--- config.mk ---
export PLATFORM = asap7
export DESIGN_NAME = btn_debouncer
export DESIGN_NICKNAME = d
export VERILOG_FILES = /design/src/rtl/debounce_pkg.sv /design/src/rtl/btn_debouncer_sync_ff.sv /design/src/rtl/btn_debouncer.sv
export SDC_FILE = /design/constraint.sdc
export NUM_CORES = 1
export LEC_CHECK = 0
export ABC_AREA = 1
export ABC_CLOCK_PERIOD_IN_PS = 356
export BUFFER_PORTS_ARGS = -buffer_cell BUFx2_ASAP7_75t_R
export CAP_MARGIN = 20
export CORE_MARGIN = 1.2
export CORE_UTILIZATION = 30
export CORNER = TC
export CTS_CLUSTER_SIZE = 25
export DETAILED_ROUTE_END_ITERATION = 8
export GPL_TIMING_DRIVEN = 0
export PLACE_DENSITY_LB_ADDON = 0.05
export REMOVE_ABC_BUFFERS = 1
export SETUP_SLACK_MARGIN = 40.0
export SLEW_MARGIN = 20
export SYNTH_ARGS = -nofsm -noshare
export SYNTH_HDL_FRONTEND = slang
export SYNTH_HIERARCHICAL = 1
export SYNTH_MINIMUM_KEEP_SIZE = 0
export SYNTH_SLANG_ARGS = --single-unit
--- constraint.sdc ---
# times in ps, capacitances in fF
create_clock -name clk -period 356 [get_ports clk]
set_input_delay 35.6 -clock clk [delete_from_list [all_inputs] [get_ports clk]]
set_output_delay 35.6 -clock clk [all_outputs]
set_load 5 [all_outputs]
--- src/rtl/debounce_pkg.sv ---
// Shared types and constants for the push-button debouncer and its helpers.
// Holds the FSM state encoding and the default / simulation counter depths.
package debounce_pkg;

  typedef enum logic [1:0] {
    IDLE_LOW  = 2'd0,
    WAIT_HIGH = 2'd1,
    IDLE_HIGH = 2'd2,
    WAIT_LOW  = 2'd3
  } db_state_t;

  // 1_000_000 samples is 10 ms at a 100 MHz system clock
  localparam int DEFAULT_CNT_MAX     = 1000000;
  localparam int DEFAULT_SYNC_STAGES = 2;
  localparam int SIM_CNT_MAX         = 4;

endpackage

--- src/rtl/btn_debouncer_sync_ff.sv ---
// N-stage single-bit synchroniser for asynchronous board inputs.
// Synchronous active-high reset clears every stage to 0; STAGES must be >= 2.
module sync_ff #(
  parameter int STAGES = 2
) (
  input  logic clk,
  input  logic rst,
  input  logic i_d,
  output logic o_q
);

  logic [STAGES-1:0] r_sync;

  always_ff @(posedge clk) begin
    if (rst) begin
      r_sync <= '0;
    end else begin
      r_sync <= {r_sync[STAGES-2:0], i_d};
    end
  end

  assign o_q = r_sync[STAGES-1];

endmodule

--- src/rtl/btn_debouncer.sv ---
// Debounces a raw button input: synchroniser, counter-qualified FSM, registered level and edge pulses.
// Optional macro DEBOUNCE_TOGGLE_EN adds a toggle register flipped on every rising pulse.
module btn_debouncer
  import debounce_pkg::*;
#(
  parameter int CNT_MAX     = DEFAULT_CNT_MAX,
  parameter int SYNC_STAGES = DEFAULT_SYNC_STAGES
) (
  input  logic clk,
  input  logic rst,
  input  logic btn_in,
  output logic btn_level,
  output logic btn_rise,
  output logic btn_fall,
  output logic btn_toggle
);

  localparam int CNT_W = $clog2(CNT_MAX + 1);
  localparam logic [CNT_W-1:0] CNT_LAST = CNT_W'(CNT_MAX - 1);
  localparam logic [CNT_W-1:0] CNT_ONE  = CNT_W'(1);
  localparam bit ACCEPT_ON_FIRST = (CNT_MAX == 1);

  logic             w_s;
  db_state_t        r_state;
  db_state_t        w_stateNext;
  logic [CNT_W-1:0] r_cnt;
  logic [CNT_W-1:0] w_cntNext;
  logic             r_level;
  logic             w_levelNext;
  logic             r_rise;
  logic             w_riseNext;
  logic             r_fall;
  logic             w_fallNext;

  sync_ff #(
    .STAGES(SYNC_STAGES)
  ) u_sync (
    .clk(clk),
    .rst(rst),
    .i_d(btn_in),
    .o_q(w_s)
  );

  always_ff @(posedge clk) begin
    if (rst) begin
      r_state <= IDLE_LOW;
      r_cnt   <= '0;
      r_level <= 1'b0;
      r_rise  <= 1'b0;
      r_fall  <= 1'b0;
    end else begin
      r_state <= w_stateNext;
      r_cnt   <= w_cntNext;
      r_level <= w_levelNext;
      r_rise  <= w_riseNext;
      r_fall  <= w_fallNext;
    end
  end

  // Pulses default low so they can only last the single cycle after an accept
  always_comb begin
    w_stateNext = r_state;
    w_cntNext   = r_cnt;
    w_levelNext = r_level;
    w_riseNext  = 1'b0;
    w_fallNext  = 1'b0;
    case (r_state)
      IDLE_LOW: begin
        w_cntNext = '0;
        if (w_s) begin
          if (ACCEPT_ON_FIRST) begin
            w_stateNext = IDLE_HIGH;
            w_levelNext = 1'b1;
            w_riseNext  = 1'b1;
          end else begin
            w_stateNext = WAIT_HIGH;
            w_cntNext   = CNT_ONE;
          end
        end
      end
      WAIT_HIGH: begin
        if (!w_s) begin
          w_stateNext = IDLE_LOW;
          w_cntNext   = '0;
        end else if (r_cnt == CNT_LAST) begin
          w_stateNext = IDLE_HIGH;
          w_cntNext   = '0;
          w_levelNext = 1'b1;
          w_riseNext  = 1'b1;
        end else begin
          w_cntNext = r_cnt + CNT_ONE;
        end
      end
      IDLE_HIGH: begin
        w_cntNext = '0;
        if (!w_s) begin
          if (ACCEPT_ON_FIRST) begin
            w_stateNext = IDLE_LOW;
            w_levelNext = 1'b0;
            w_fallNext  = 1'b1;
          end else begin
            w_stateNext = WAIT_LOW;
            w_cntNext   = CNT_ONE;
          end
        end
      end
      WAIT_LOW: begin
        if (w_s) begin
          w_stateNext = IDLE_HIGH;
          w_cntNext   = '0;
        end else if (r_cnt == CNT_LAST) begin
          w_stateNext = IDLE_LOW;
          w_cntNext   = '0;
          w_levelNext = 1'b0;
          w_fallNext  = 1'b1;
        end else begin
          w_cntNext = r_cnt + CNT_ONE;
        end
      end
      default: begin
        w_stateNext = IDLE_LOW;
        w_cntNext   = '0;
      end
    endcase
  end

`ifdef DEBOUNCE_TOGGLE_EN
  logic r_toggle;

  // Flips on the same edge that raises btn_rise
  always_ff @(posedge clk) begin
    if (rst) begin
      r_toggle <= 1'b0;
    end else if (w_riseNext) begin
      r_toggle <= ~r_toggle;
    end
  end

  assign btn_toggle = r_toggle;
`else
  assign btn_toggle = 1'b0;
`endif

  assign btn_level = r_level;
  assign btn_rise  = r_rise;
  assign btn_fall  = r_fall;

endmodule

--- asap7_excerpts/config.mk ---
# Excerpt of asap7/config.mk
# The design's config.mk overrides what is set with ?=.
export DONT_USE_CELLS          = *x1p*_ASAP7* *xp*_ASAP7*
export DONT_USE_CELLS          += SDF* ICG*
export IO_PLACER_H             ?= M4
export IO_PLACER_V             ?= M5
export PLACE_DENSITY ?= 0.60
export MIN_ROUTING_LAYER       ?= M2
export MIN_CLK_ROUTING_LAYER   ?= M4
export MAX_ROUTING_LAYER       ?= M7
--- asap7_excerpts/tech.lef ---
# Excerpt of asap7/lef/asap7_tech_1x_201209.lef
LAYER M2
  TYPE ROUTING ;
  DIRECTION HORIZONTAL ;
  WIDTH 0.018 ;
  PITCH 0.045 0.036 ;
END M2
LAYER M3
  TYPE ROUTING ;
  DIRECTION VERTICAL ;
  PITCH 0.036 ;
  WIDTH 0.018 ;
END M3
LAYER M4
  TYPE ROUTING ;
  DIRECTION HORIZONTAL ;
  PITCH 0.048 ;
  WIDTH 0.024 ;
END M4
LAYER M5
  TYPE ROUTING ;
  DIRECTION VERTICAL ;
  PITCH 0.048 ;
  WIDTH 0.024 ;
END M5
LAYER M6
  TYPE ROUTING ;
  DIRECTION HORIZONTAL ;
  PITCH 0.064 ;
  WIDTH 0.032 ;
END M6
LAYER M7
  TYPE ROUTING ;
  DIRECTION VERTICAL ;
  PITCH 0.064 ;
  WIDTH 0.032 ;
  TYPE ROUTING ;
  DIRECTION VERTICAL ;
END M7
# Excerpt of asap7/lef/asap7sc7p5t_28_R_1x_220121a.lef
SITE asap7sc7p5t
  CLASS CORE ;
  SIZE 0.054 BY 0.270 ;
END asap7sc7p5t
--- asap7_excerpts/setRC.tcl ---
# Excerpt of asap7/setRC.tcl
# Resistance in kohm and capacitance in fF, per um of wire. Final timing uses extracted values instead.
set_layer_rc -layer M2 -resistance 4.62311E-02 -capacitance 1.84542E-01
set_layer_rc -layer M3 -resistance 3.63251E-02 -capacitance 1.53955E-01
set_layer_rc -layer M4 -resistance 2.03083E-02 -capacitance 1.89434E-01
set_layer_rc -layer M5 -resistance 1.93005E-02 -capacitance 1.71593E-01
set_layer_rc -layer M6 -resistance 1.18619E-02 -capacitance 1.76146E-01
set_layer_rc -layer M7 -resistance 1.25311E-02 -capacitance 1.47030E-01
set_wire_rc -signal -resistance 3.23151E-02 -capacitance 1.73323E-01
set_wire_rc -clock -resistance 5.13971E-02 -capacitance 1.44549E-01
--- asap7_excerpts/cells.lib ---
/* Parts of the Liberty data used for synthesis and timing (excerpt, values as in the source). It
   holds, for a selection of cell families, the type with the most total area after synthesis of run
   1. Some cells of the worst setup path after synthesis of run 1 are included. Delay tables are
   given for some arcs of that path. Units and nominal conditions, the same in each file, are given
   once. Other cells, attributes and tables are omitted. */
/* asap7/lib/NLDM/asap7sc7p5t_AO_RVT_TT_nldm_211120.lib.gz */
library (asap7sc7p5t_AO_RVT_TT_nldm_211120) {
  delay_model : table_lookup;
  capacitive_load_unit (1,ff);
  leakage_power_unit : "1pW";
  time_unit : "1ps";
  voltage_unit : "1V";
  nom_temperature : 25;
  nom_voltage : 0.7;
  operating_conditions (PVT_0P7V_25C) {
    process : 1;
    temperature : 25;
    voltage : 0.7;
  }
  lu_table_template (delay_template_7x7_x1) {
    variable_1 : input_net_transition;
    variable_2 : total_output_net_capacitance;
  }
  cell (AOI21x1_ASAP7_75t_R) {
    area : 0.11664;
    pin (Y) {
      direction : output;
      function : "(!A1 * !B) + (!A2 * !B)";
      timing () {
        related_pin : "A2";
        timing_sense : negative_unate;
        timing_type : combinational;
        cell_rise (delay_template_7x7_x1) {
          index_1 ("5, 10, 20, 40, 80, 160, 320");
          index_2 ("0.36, 0.72, 1.44, 2.88, 5.76, 11.52, 23.04");
          values ( \
            "8.81627, 10.2534, 13.0825, 18.6841, 29.846, 52.1161, 96.6249", \
            "10.205, 11.6247, 14.4887, 20.0967, 31.2791, 53.5571, 98.0454", \
            "12.4691, 14.1163, 17.1697, 22.8172, 33.9947, 56.2696, 100.784", \
            "15.6743, 17.6764, 21.3561, 27.8388, 39.3208, 61.6117, 106.311", \
            "20.0445, 22.7222, 27.3163, 35.4464, 48.9634, 72.4076, 117.14", \
            "26.1347, 29.6034, 35.6474, 46.218, 63.007, 91.2883, 138.723", \
            "35.3782, 39.8761, 47.9934, 61.3944, 83.2175, 118.549, 175.997" \
          );
        }
      }
    }
    pin (A1) {
      direction : input;
      capacitance : 1.11252;
    }
    pin (A2) {
      direction : input;
      capacitance : 0.963289;
    }
    pin (B) {
      direction : input;
      capacitance : 1.13437;
    }
  }
}
/* asap7/lib/NLDM/asap7sc7p5t_INVBUF_RVT_TT_nldm_220122.lib.gz */
library (asap7sc7p5t_INVBUF_RVT_TT_nldm_211120) {
  lu_table_template (delay_template_7x7_x1) {
    variable_1 : input_net_transition;
    variable_2 : total_output_net_capacitance;
  }
  cell (BUFx12f_ASAP7_75t_R) {
    area : 0.26244;
    pin (Y) {
      direction : output;
      function : "A";
      timing () {
        related_pin : "A";
        timing_sense : positive_unate;
        timing_type : combinational;
        cell_fall (delay_template_7x7_x1) {
          index_1 ("5, 10, 20, 40, 80, 160, 320");
          index_2 ("5.76, 11.52, 23.04, 46.08, 92.16, 184.32, 368.64");
          values ( \
            "16.2531, 18.6136, 22.5512, 29.5339, 42.7988, 68.9533, 121.104", \
            "18.1214, 20.4883, 24.4453, 31.4325, 44.7167, 70.8636, 122.995", \
            "21.6225, 23.9807, 27.9103, 34.9016, 48.1752, 74.3416, 126.496", \
            "27.5888, 30.0249, 34.0631, 41.1239, 54.4568, 80.5981, 132.747", \
            "35.7581, 38.3931, 42.6129, 49.87, 63.2443, 89.4197, 141.538", \
            "46.9161, 49.8208, 54.4359, 61.9201, 75.4442, 101.596, 153.748", \
            "62.2664, 65.6266, 70.7808, 78.7848, 92.6449, 118.666, 170.649" \
          );
        }
      }
    }
    pin (A) {
      direction : input;
      capacitance : 2.34288;
    }
  }
}
/* asap7/lib/NLDM/asap7sc7p5t_SEQ_RVT_TT_nldm_220123.lib */
library (asap7sc7p5t_SEQ_RVT_TT_nldm_220123) {
  cell (DFFHQNx1_ASAP7_75t_R) {
    area : 0.2916;
    leakage_power () {
      value : 229.737;
    }
    pin (QN) {
      direction : output;
      function : "IQN";
    }
    pin (CLK) {
      direction : input;
      capacitance : 0.474736;
    }
    pin (D) {
      direction : input;
      capacitance : 0.558822;
    }
    ff (IQN,IQNN) {
      clocked_on : "CLK";
      next_state : "!D";
    }
  }
}
/* asap7/lib/NLDM/asap7sc7p5t_SIMPLE_RVT_TT_nldm_211120.lib.gz */
library (asap7sc7p5t_SIMPLE_RVT_TT_nldm_211120) {
  lu_table_template (delay_template_7x7_x1) {
    variable_1 : input_net_transition;
    variable_2 : total_output_net_capacitance;
  }
  cell (NAND2x1_ASAP7_75t_R) {
    area : 0.08748;
    leakage_power () {
      value : 91.2355;
    }
    pin (Y) {
      direction : output;
      function : "(!A) + (!B)";
    }
    pin (A) {
      direction : input;
      capacitance : 0.990183;
    }
    pin (B) {
      direction : input;
      capacitance : 0.990331;
    }
  }
  cell (NAND2x2_ASAP7_75t_R) {
    area : 0.1458;
    pin (Y) {
      direction : output;
      function : "(!A) + (!B)";
      timing () {
        related_pin : "A";
        timing_sense : negative_unate;
        timing_type : combinational;
        cell_rise (delay_template_7x7_x1) {
          index_1 ("5, 10, 20, 40, 80, 160, 320");
          index_2 ("1.44, 2.88, 5.76, 11.52, 23.04, 46.08, 92.16");
          values ( \
            "10.308, 13.3441, 19.0595, 30.568, 53.4593, 99.1586, 190.513", \
            "12.0015, 14.9962, 20.89, 32.3737, 55.2773, 100.898, 192.259", \
            "15.6461, 18.69, 24.5359, 36.0475, 58.9927, 104.532, 195.885", \
            "21.1904, 25.2834, 32.0861, 43.7188, 66.3631, 112.205, 203.298", \
            "28.903, 34.6813, 43.8463, 58.3173, 81.7271, 126.992, 217.873", \
            "40.2223, 47.9293, 60.3941, 80.5302, 110.895, 157.637, 248.58", \
            "56.9282, 67.1518, 84.3181, 111.403, 153.341, 214.891, 310.729" \
          );
        }
      }
    }
    pin (A) {
      direction : input;
      capacitance : 1.92205;
    }
    pin (B) {
      direction : input;
      capacitance : 2.03952;
    }
  }
  cell (NOR2x1_ASAP7_75t_R) {
    area : 0.08748;
    leakage_power () {
      value : 82.0628;
    }
    pin (Y) {
      direction : output;
      function : "(!A * !B)";
    }
    pin (A) {
      direction : input;
      capacitance : 1.00136;
    }
    pin (B) {
      direction : input;
      capacitance : 1.01718;
    }
  }
  cell (XOR2x2_ASAP7_75t_R) {
    area : 0.16038;
    leakage_power () {
      value : 239.295;
    }
    pin (Y) {
      direction : output;
      function : "(A * !B) + (!A * B)";
    }
    pin (A) {
      direction : input;
      capacitance : 0.920837;
    }
    pin (B) {
      direction : input;
      capacitance : 0.972031;
    }
  }
}
== Cells and area after synthesis of run 1, for the excerpt's cell types ==
{| class="wikitable"
|+ Cells by type
! cell type !! count !! area (um^2)
|-
| DFFHQNx1 || 27 || 7.873
|-
| NOR2x1 || 29 || 2.537
|-
| NAND2x1 || 21 || 1.837
|-
| NAND2x2 || 8 || 1.166
|-
| XOR2x2 || 7 || 1.123
|-
| AOI21x1 || 7 || 0.816
|-
| BUFx12f || 1 || 0.262
|-
| other types (20) || 88 || 9.360
|-
| total || 188 || 24.976
|}

== Worst setup path after synthesis of run 1, arc by arc ==
Ideal clock, no wire load.

* Path kind: reg2reg
* Clock arrival at the launching flip-flop: 0.0 ps

{| class="wikitable"
|+ Arcs
! cell type !! arc !! edges !! input transition (ps) !! fanout !! load capacitance (fF) !! arc delay (ps) !! arrival at the output (ps)
|-
| DFFHQNx1 || CLK->QN || rise->fall || 0.0 || 5 || 4.95 || 66.1 || 66.1
|-
| NAND2x2 || A->Y || fall->rise || 48.0 || 2 || 1.58 || 23.2 || 89.3
|-
| INVx1 || A->Y || rise->fall || 23.2 || 1 || 0.99 || 11.9 || 101.2
|-
| NAND2x1 || B->Y || fall->rise || 12.6 || 1 || 2.66 || 19.1 || 120.3
|-
| NOR3x2 || A->Y || rise->fall || 31.6 || 2 || 1.95 || 16.9 || 137.3
|-
| AOI21x1 || A2->Y || fall->rise || 21.0 || 4 || 4.13 || 27.9 || 165.2
|-
| NAND2x2 || B->Y || rise->fall || 43.0 || 8 || 11.22 || 33.2 || 198.4
|-
| BUFx12f || A->Y || fall->fall || 43.7 || 10 || 20.75 || 34.1 || 232.4
|-
| AOI21x1 || B->Y || fall->rise || 19.0 || 1 || 0.56 || 13.8 || 246.2
|}

* Arrival: 246.2 ps
* Required time: 335.2 ps
* Slack: 89.0 ps

==> impl_metrics.yaml, run 1 <==
synthesis:
  syn_area_per_cell_um2: 0.133
  synthXorXnorAreaFrac_pct: 7.06
  ys_seq_area_share_pct: 31.5
  synthFlopType: "DFFHQNx1"
  syn_inst: 188
  synthSimpleGateAreaFrac_pct: 47.3
  synth-seq-cells: 27
  synth_fa_ha_area_share_pct: 0
  yosysWarnings: 33
  async_reset_ff_share_pct: 0
  synth_comb_area_leader: "simple AND/OR/NAND/NOR gates"
  syn_area_um2: 25.0
  synth_compound_area_share_pct: 6.60
  yosysUniqueCellTypes: 27
clock_tree:
  root_buffer: "BUFx2"
  clk_latency_ps: 54
  htreeDepth: 1
  clockBufferDepth: 2
  cts_resized: 0
  cts_made_buffers: 3
  cts_setup_buffers: 0
  clock-sinks: 27
  clk_pin_slew_ps: 50
  cts_tree: "done"
layout:
  final-seq-area_um2: 7.87
  multiInputGateArea_um2: 15.2
  layout-drive-gt1-share_pct: 31.6
  areaGrowthSynthToFinish_pct: 9.51
  final_common_cell: "NOR2x1"
  nFillCells: 403
  fin_nets: 200
  diodes: 0
  mostFrequentLayoutCells: "NOR2x1 (29), DFFHQNx1 (27), INVx1 (25)"
routing:
  ant_nets: 0
  wirelength_um: 352
  avgRoutedWirePerCell_um: 1.34
  wl_m2_um: 160
  via_per_inst: 5.20
  m4_length_um: 11
  drt_iter0_markers: 9
  first_pass_iters: 2
  drc: 0
  wl_m3_um: 172
  vias: 1363
  top_layer: "M5"
timing:
  fin_setup_tns_ps: 0
  fin_crit_sh_pct: 84.5
  slew_headroom_pct: 49.0
  period_minus_slack_ps: 301
  worst_slew_pin_slew_ps: 163
  finalMaxSlewViolations: 0
  setup_viol_count_final: 0
  finClkSkew_ps: 5.48
  fmax_mhz: 3320
  fin_ws_ps: 55.2
  rsz0062_at_grt: "no"
  finalHoldViolCount: 0
setup_path:
  crit_chain: "NAND2x2 > INVx1 > NAND2x1 > NOR3x2 > AOI21x1 > NAND2x2 > AOI21x1"
  end_kind: "flop"
  crit_fanout: 17
  cp_top_family: "simple AND/OR/NAND/NOR gates"
  worstPathArrival_ps: 339
  max_stage_delay_ps: 82
  crit_slowest_cell: "DFFHQNx1"
  crit_buf_inv: 1
  critPathLaunchType: "flop"
  worstSetupPathType: "flop to flop"
  cp.required_ps: 394
placement:
  dp_hpwl_um: 290
  place_ws_ps: 62.1
  gp_congestion: 0.533
  io_buffers: 5
floorplanning:
  start_util_pct: 30.9
  die_h_um: 11.5
  die_area_um2: 133
  core_um2: 80.8
  die_x_um: 11.5
  pin_count: 7
  rows: 33
flow_run:
  drv_cap: 0
power_and_ir_drop:
  internal_power_mw: 0.112
  p_seq_share_pct: 62.5
  power_density_mw_per_mm2: 5250
  irDropWorstVdd_uv: 1210
  pwr-share-clk_pct: 34.4
  switchingPower_mw: 0.0321
  p_leak_nw: 21.2
  combPwrFrac_pct: 3.2
  p_sw_share_pct: 22.3
worst_hold_path:
  hold_path.class: "input port to flop"
status:
  status: "finished, final reports clean"
global_routing:
  first_global_vias: 1421
  grt_pass1_wl_um: 632
  grt_usage_pct: 3.60
  grt_max_degree: 18
  overflow: 0
[cell type report]
cell class / instances / area share (%)
Inverter: 28 / 4.69
Clock buffer: 4 / 1.55
Multi-Input combinational cell: 128 / 55.7
Timing Repair Buffer: 8 / 2.13
Tap cell: 66 / 7.04
Tie cell: 1 / 0.160
Sequential cell: 27 / 28.8
[state kept, by name, indices dropped and copies added (netlist names)]
register,cells
r_state,2
btn_fall,1
btn_level,1
btn_rise,1
u_sync/r_sync,2
r_cnt,20
[Yosys cell counts (3+ instances only)]
library cell,count,area [um^2]
XOR2x2,7,1.12
AND3x1,4,0.350
AOI21x1,7,0.816
NAND3x1,3,0.481
NAND2x1,21,1.84
OAI21x1,3,0.350
OA21x2,3,0.306
NOR3x2,3,0.875
INVx1,25,1.09
XNOR2x2,4,0.642
DFFHQNx1,27,7.87
NOR3x1,10,1.60
NOR2x1,29,2.54
NAND2x2,8,1.17
NOR2x2,12,1.75
AND2x2,7,0.612
[power by group through the flow]
stage	Combinational [mW]	Clock (mW)	Sequential (mW)
after floorplan	0.00282	0	0.0940
after global placement	0.00401	0	0.0940
after detailed placement	0.00401	0	0.0940
after CTS	0.00455	0.0510	0.0898
after global routing	0.00482	0.0535	0.0899
final	0.00455	0.0494	0.0898
[worst reg2reg max path, stage by stage, from the launching register on]
cell and delay [ps]:
DFFHQNx1 82, NAND2x2 25, INVx1 13, NAND2x1 20, NOR3x2 18, AOI21x1 32, NAND2x2 66, AOI21x1 31
[final timing paths]
path	from	endpoint	slack, ps	cells after the start
min	rst	u_sync/r_sync[1]	16	3
max reg2reg	r_cnt[11]	r_cnt[18]	55	7
max	r_cnt[11]	r_cnt[18]	55	7
min reg2reg	u_sync/r_sync[0]	u_sync/r_sync[1]	54	1
[cells by family (layout without fill, tap and decap cells)]
family                    after synthesis  count (layout)
xor gates and xnor gates               11              11
other                                   1               1
DFF                                    27              27
and+or+nand+nor                       102             102
AOI/OAI and AO/OA                      15              15
buffers and inverters                  32              40
[per-layer routing]
layer / track usage, % / vias up
M5: 1.01 / 0
M1: - / 582
M3: 7.35 / 28
M2: 8.23 / 743
M4: 0.803 / 10
M7: 0 / -
M6: 0 / 0
[through the flow]
step / hold slack (ps) / util [%] / cell area (um^2) / instances / total power [mW]
after floorplan: 30.1 / - / 24.4 / 184 / 0.0968
after CTS: 14.5 / 33.8 / 27.4 / 262 / 0.145
after global placement: 54.1 / 33.0 / 26.7 / 255 / 0.0980
final: 16.2 / 33.8 / 27.4 / 262 / 0.144
after global routing: 14.0 / 33.8 / 27.4 / 262 / 0.148
after detailed placement: 54.4 / 33.0 / 26.7 / 255 / 0.0980
[timing repair]
action | CTS | global route
hold buffers | 3 | 0
endpoints found under the hold margin | 3 | 0
setup endpoints to repair | 0 | 0
(Power assumes the default switching activity.)
==> inputs of run 2 (changes only) <==
--- a/config.mk
+++ b/config.mk
@@ -6,7 +6,7 @@
 export NUM_CORES = 1
 export LEC_CHECK = 0
 export ABC_AREA = 1
-export ABC_CLOCK_PERIOD_IN_PS = 356
+export ABC_CLOCK_PERIOD_IN_PS = 310
 export BUFFER_PORTS_ARGS = -buffer_cell BUFx2_ASAP7_75t_R
 export CAP_MARGIN = 20
 export CORE_MARGIN = 1.2
==> constraint.sdc (replaced) <==
# times in ps, capacitances in fF
create_clock -name clk -period 310 [get_ports clk]
set_input_delay 31 -clock clk [delete_from_list [all_inputs] [get_ports clk]]
set_output_delay 31 -clock clk [all_outputs]
set_load 5 [all_outputs]
==> run 2 against run 1 <==
Effect of this change:
- non-clock buffer count rose by 14
- register-to-register slack got worse by 4 ps
- highest routed layer unchanged
- first-iteration DRC count rose by 44%
==> impl_metrics.yaml, run 2 (synthesis results as in run 1) <==
status:
  status: "finished, final reports clean"
power_and_ir_drop:
  switchingPower_mw: 0.0367
  irDropWorstVdd_uv: 1360
  combPwrFrac_pct: 3.5
  p_sw_share_pct: 22.2
  p_leak_nw: 24.5
  internal_power_mw: 0.129
  pwr-share-clk_pct: 34.1
  power_density_mw_per_mm2: 5740
  p_seq_share_pct: 62.4
  finalPower_mw: 0.165
routing:
  wirelength_um: 359
  avgRoutedWirePerCell_um: 1.30
  drt_iter0_markers: 13
  m4_length_um: 8
  first_pass_iters: 2
  wl_m3_um: 177
  ant_nets: 0
  via_per_inst: 5.08
  vias: 1402
  wl_m2_um: 165
  drc: 0
worst_hold_path:
  hold_path.class: "input port to flop"
layout:
  fin_area_um2: 28.8
  largest-register: "r_cnt"
  diodes: 0
  largest_register_ffs: 20
  layout-drive-gt1-share_pct: 38.1
  fin_cells: 276
  areaGrowthSynthToFinish_pct: 15.2
  top_regs: "r_cnt (20), r_state (2), u_sync/r_sync (2)"
  fin_nets: 214
  mostFrequentLayoutCells: "NOR2x1 (28), INVx1 (25), DFFHQNx1 (25)"
  final_common_cell: "NOR2x1"
  nFillCells: 402
setup_path:
  worstSetupPathType: "flop to flop"
  cp-endpoint: "r_cnt[16]"
  end_kind: "flop"
  r2r_end: "r_cnt[16]"
  worst-path-stages: 7
  max_stage_delay_ps: 71
  r2r_slack_ps: 51
  crit_fanout: 5
  crit_chain: "NOR2x2 > NAND2x1 > NOR2x1 > NAND2x1 > NOR2x2 > AND2x2 > NOR3x1"
  crit_buf_inv: 0
  worstPathArrival_ps: 303
  crit_slowest_cell: "DFFHQNx1"
  cp_top_family: "simple AND/OR/NAND/NOR gates"
  cp.required_ps: 355
  rr_worst_depth: 7
  critPathLaunchType: "flop"
  timing.rr.start: "r_cnt[0]"
  critPathLaunch: "r_cnt[0]"
timing:
  fin_crit_sh_pct: 83.5
  slew_headroom_pct: 79.2
  finClkSkew_ps: 5.63
  setup_viol_count_final: 0
  worst_slew_pin_slew_ps: 66.4
  period_minus_slack_ps: 259
  fmax_mhz: 3860
  rsz0062_at_grt: "yes"
  fin_setup_tns_ps: 0
  finalMaxSlewViolations: 0
  finalHoldViolCount: 0
global_routing:
  first_global_vias: 1439
  grt_usage_pct: 3.63
  grt_max_degree: 16
  overflow: 0
  grt_pass1_wl_um: 639
floorplanning:
  die_h_um: 11.5
  die_area_um2: 133
  start_util_pct: 30.9
  rows: 33
  die_x_um: 11.5
  pin_count: 7
  core_um2: 80.8
placement:
  gp_congestion: 0.533
  dp_hpwl_um: 290
  dp.cells: 255
  io_buffers: 5
  place_area_um2: 26.7
clock_tree:
  clock-sinks: 27
  htreeDepth: 1
  clk_latency_ps: 53
  cts_made_buffers: 3
  root_buffer: "BUFx2"
  clk_pin_slew_ps: 50
  cts_tree: "done"
  clockBufferDepth: 2
flow_run:
  drv_cap: 0
==> run 2: cell count changes in the layout (fill, tap and decap cells not counted), sizes merged <==
cell	delta
BUF	+14
==> run 2: power groups by stage <==
stage	logic, mW	registers (mW)	clock network, mW
5_1_grt	0.00618	0.103	0.0614
6_report	0.00582	0.103	0.0564
4_1_cts	0.00575	0.103	0.0586
3_5_place_dp	0.00460	0.108	0
3_3_place_gp	0.00460	0.108	0
2_1_floorplan	0.00324	0.108	0
==> run 2: worst reg2reg max path: cells and delay by family (launching register included) <==
| family | cells | stage delay (ps) |
|---|---|---|
| and+or+nand+nor | 7 | 179 |
| DFF | 1 | 71 |
==> run 2: layout make-up <==
class / instances / area [um^2] / area share [%]
Clock buffer: 4 / 0.423 / 1.47
Inverter: 28 / 1.28 / 4.46
Multi-Input combinational cell: 128 / 15.3 / 53.1
Sequential cell: 27 / 7.90 / 27.5
Tap cell: 66 / 1.92 / 6.69
Tie cell: 1 / 0.0437 / 0.152
Timing Repair Buffer: 22 / 1.91 / 6.64
==> run 2: worst min path at each step <==
stage                start               end  slack, ps  cells after the start
global route           rst  u_sync/r_sync[1]          9                      3
CTS                    rst  u_sync/r_sync[1]         10                      3
detailed placement  btn_in  u_sync/r_sync[0]         51                      3
floorplan              rst  u_sync/r_sync[1]         26                      1
global placement    btn_in  u_sync/r_sync[0]         51                      3
finish                 rst  u_sync/r_sync[1]         12                      3
==> run 2: stage by stage <==
stage	hold WS, ps	util, %	worst slack, ps
after floorplan	25.5	-	41.4
after global placement	50.8	33.0	15.9
after detailed placement	51.1	33.0	16.1
after CTS	9.94	34.5	40.5
after global routing	9.37	35.6	37.6
final	12.1	35.6	51.2
==> run 2: timing repair <==
action | 4_1_cts | 5_1_grt
setup buffers | 4 | 9
hold buffers | 4 | 0
pin swaps | 1 | 1
endpoints found under the setup margin | 17 | 12
hold endpoints to repair | 3 | 0
resized for setup | 0 | 4
==> run 2: per-layer routing <==
metal	global-route usage, %	share of wire, %
M6	0	0
M3	7.41	49
M7	0	0
M5	1.01	2.2
M2	8.31	46
M4	0.803	2.2
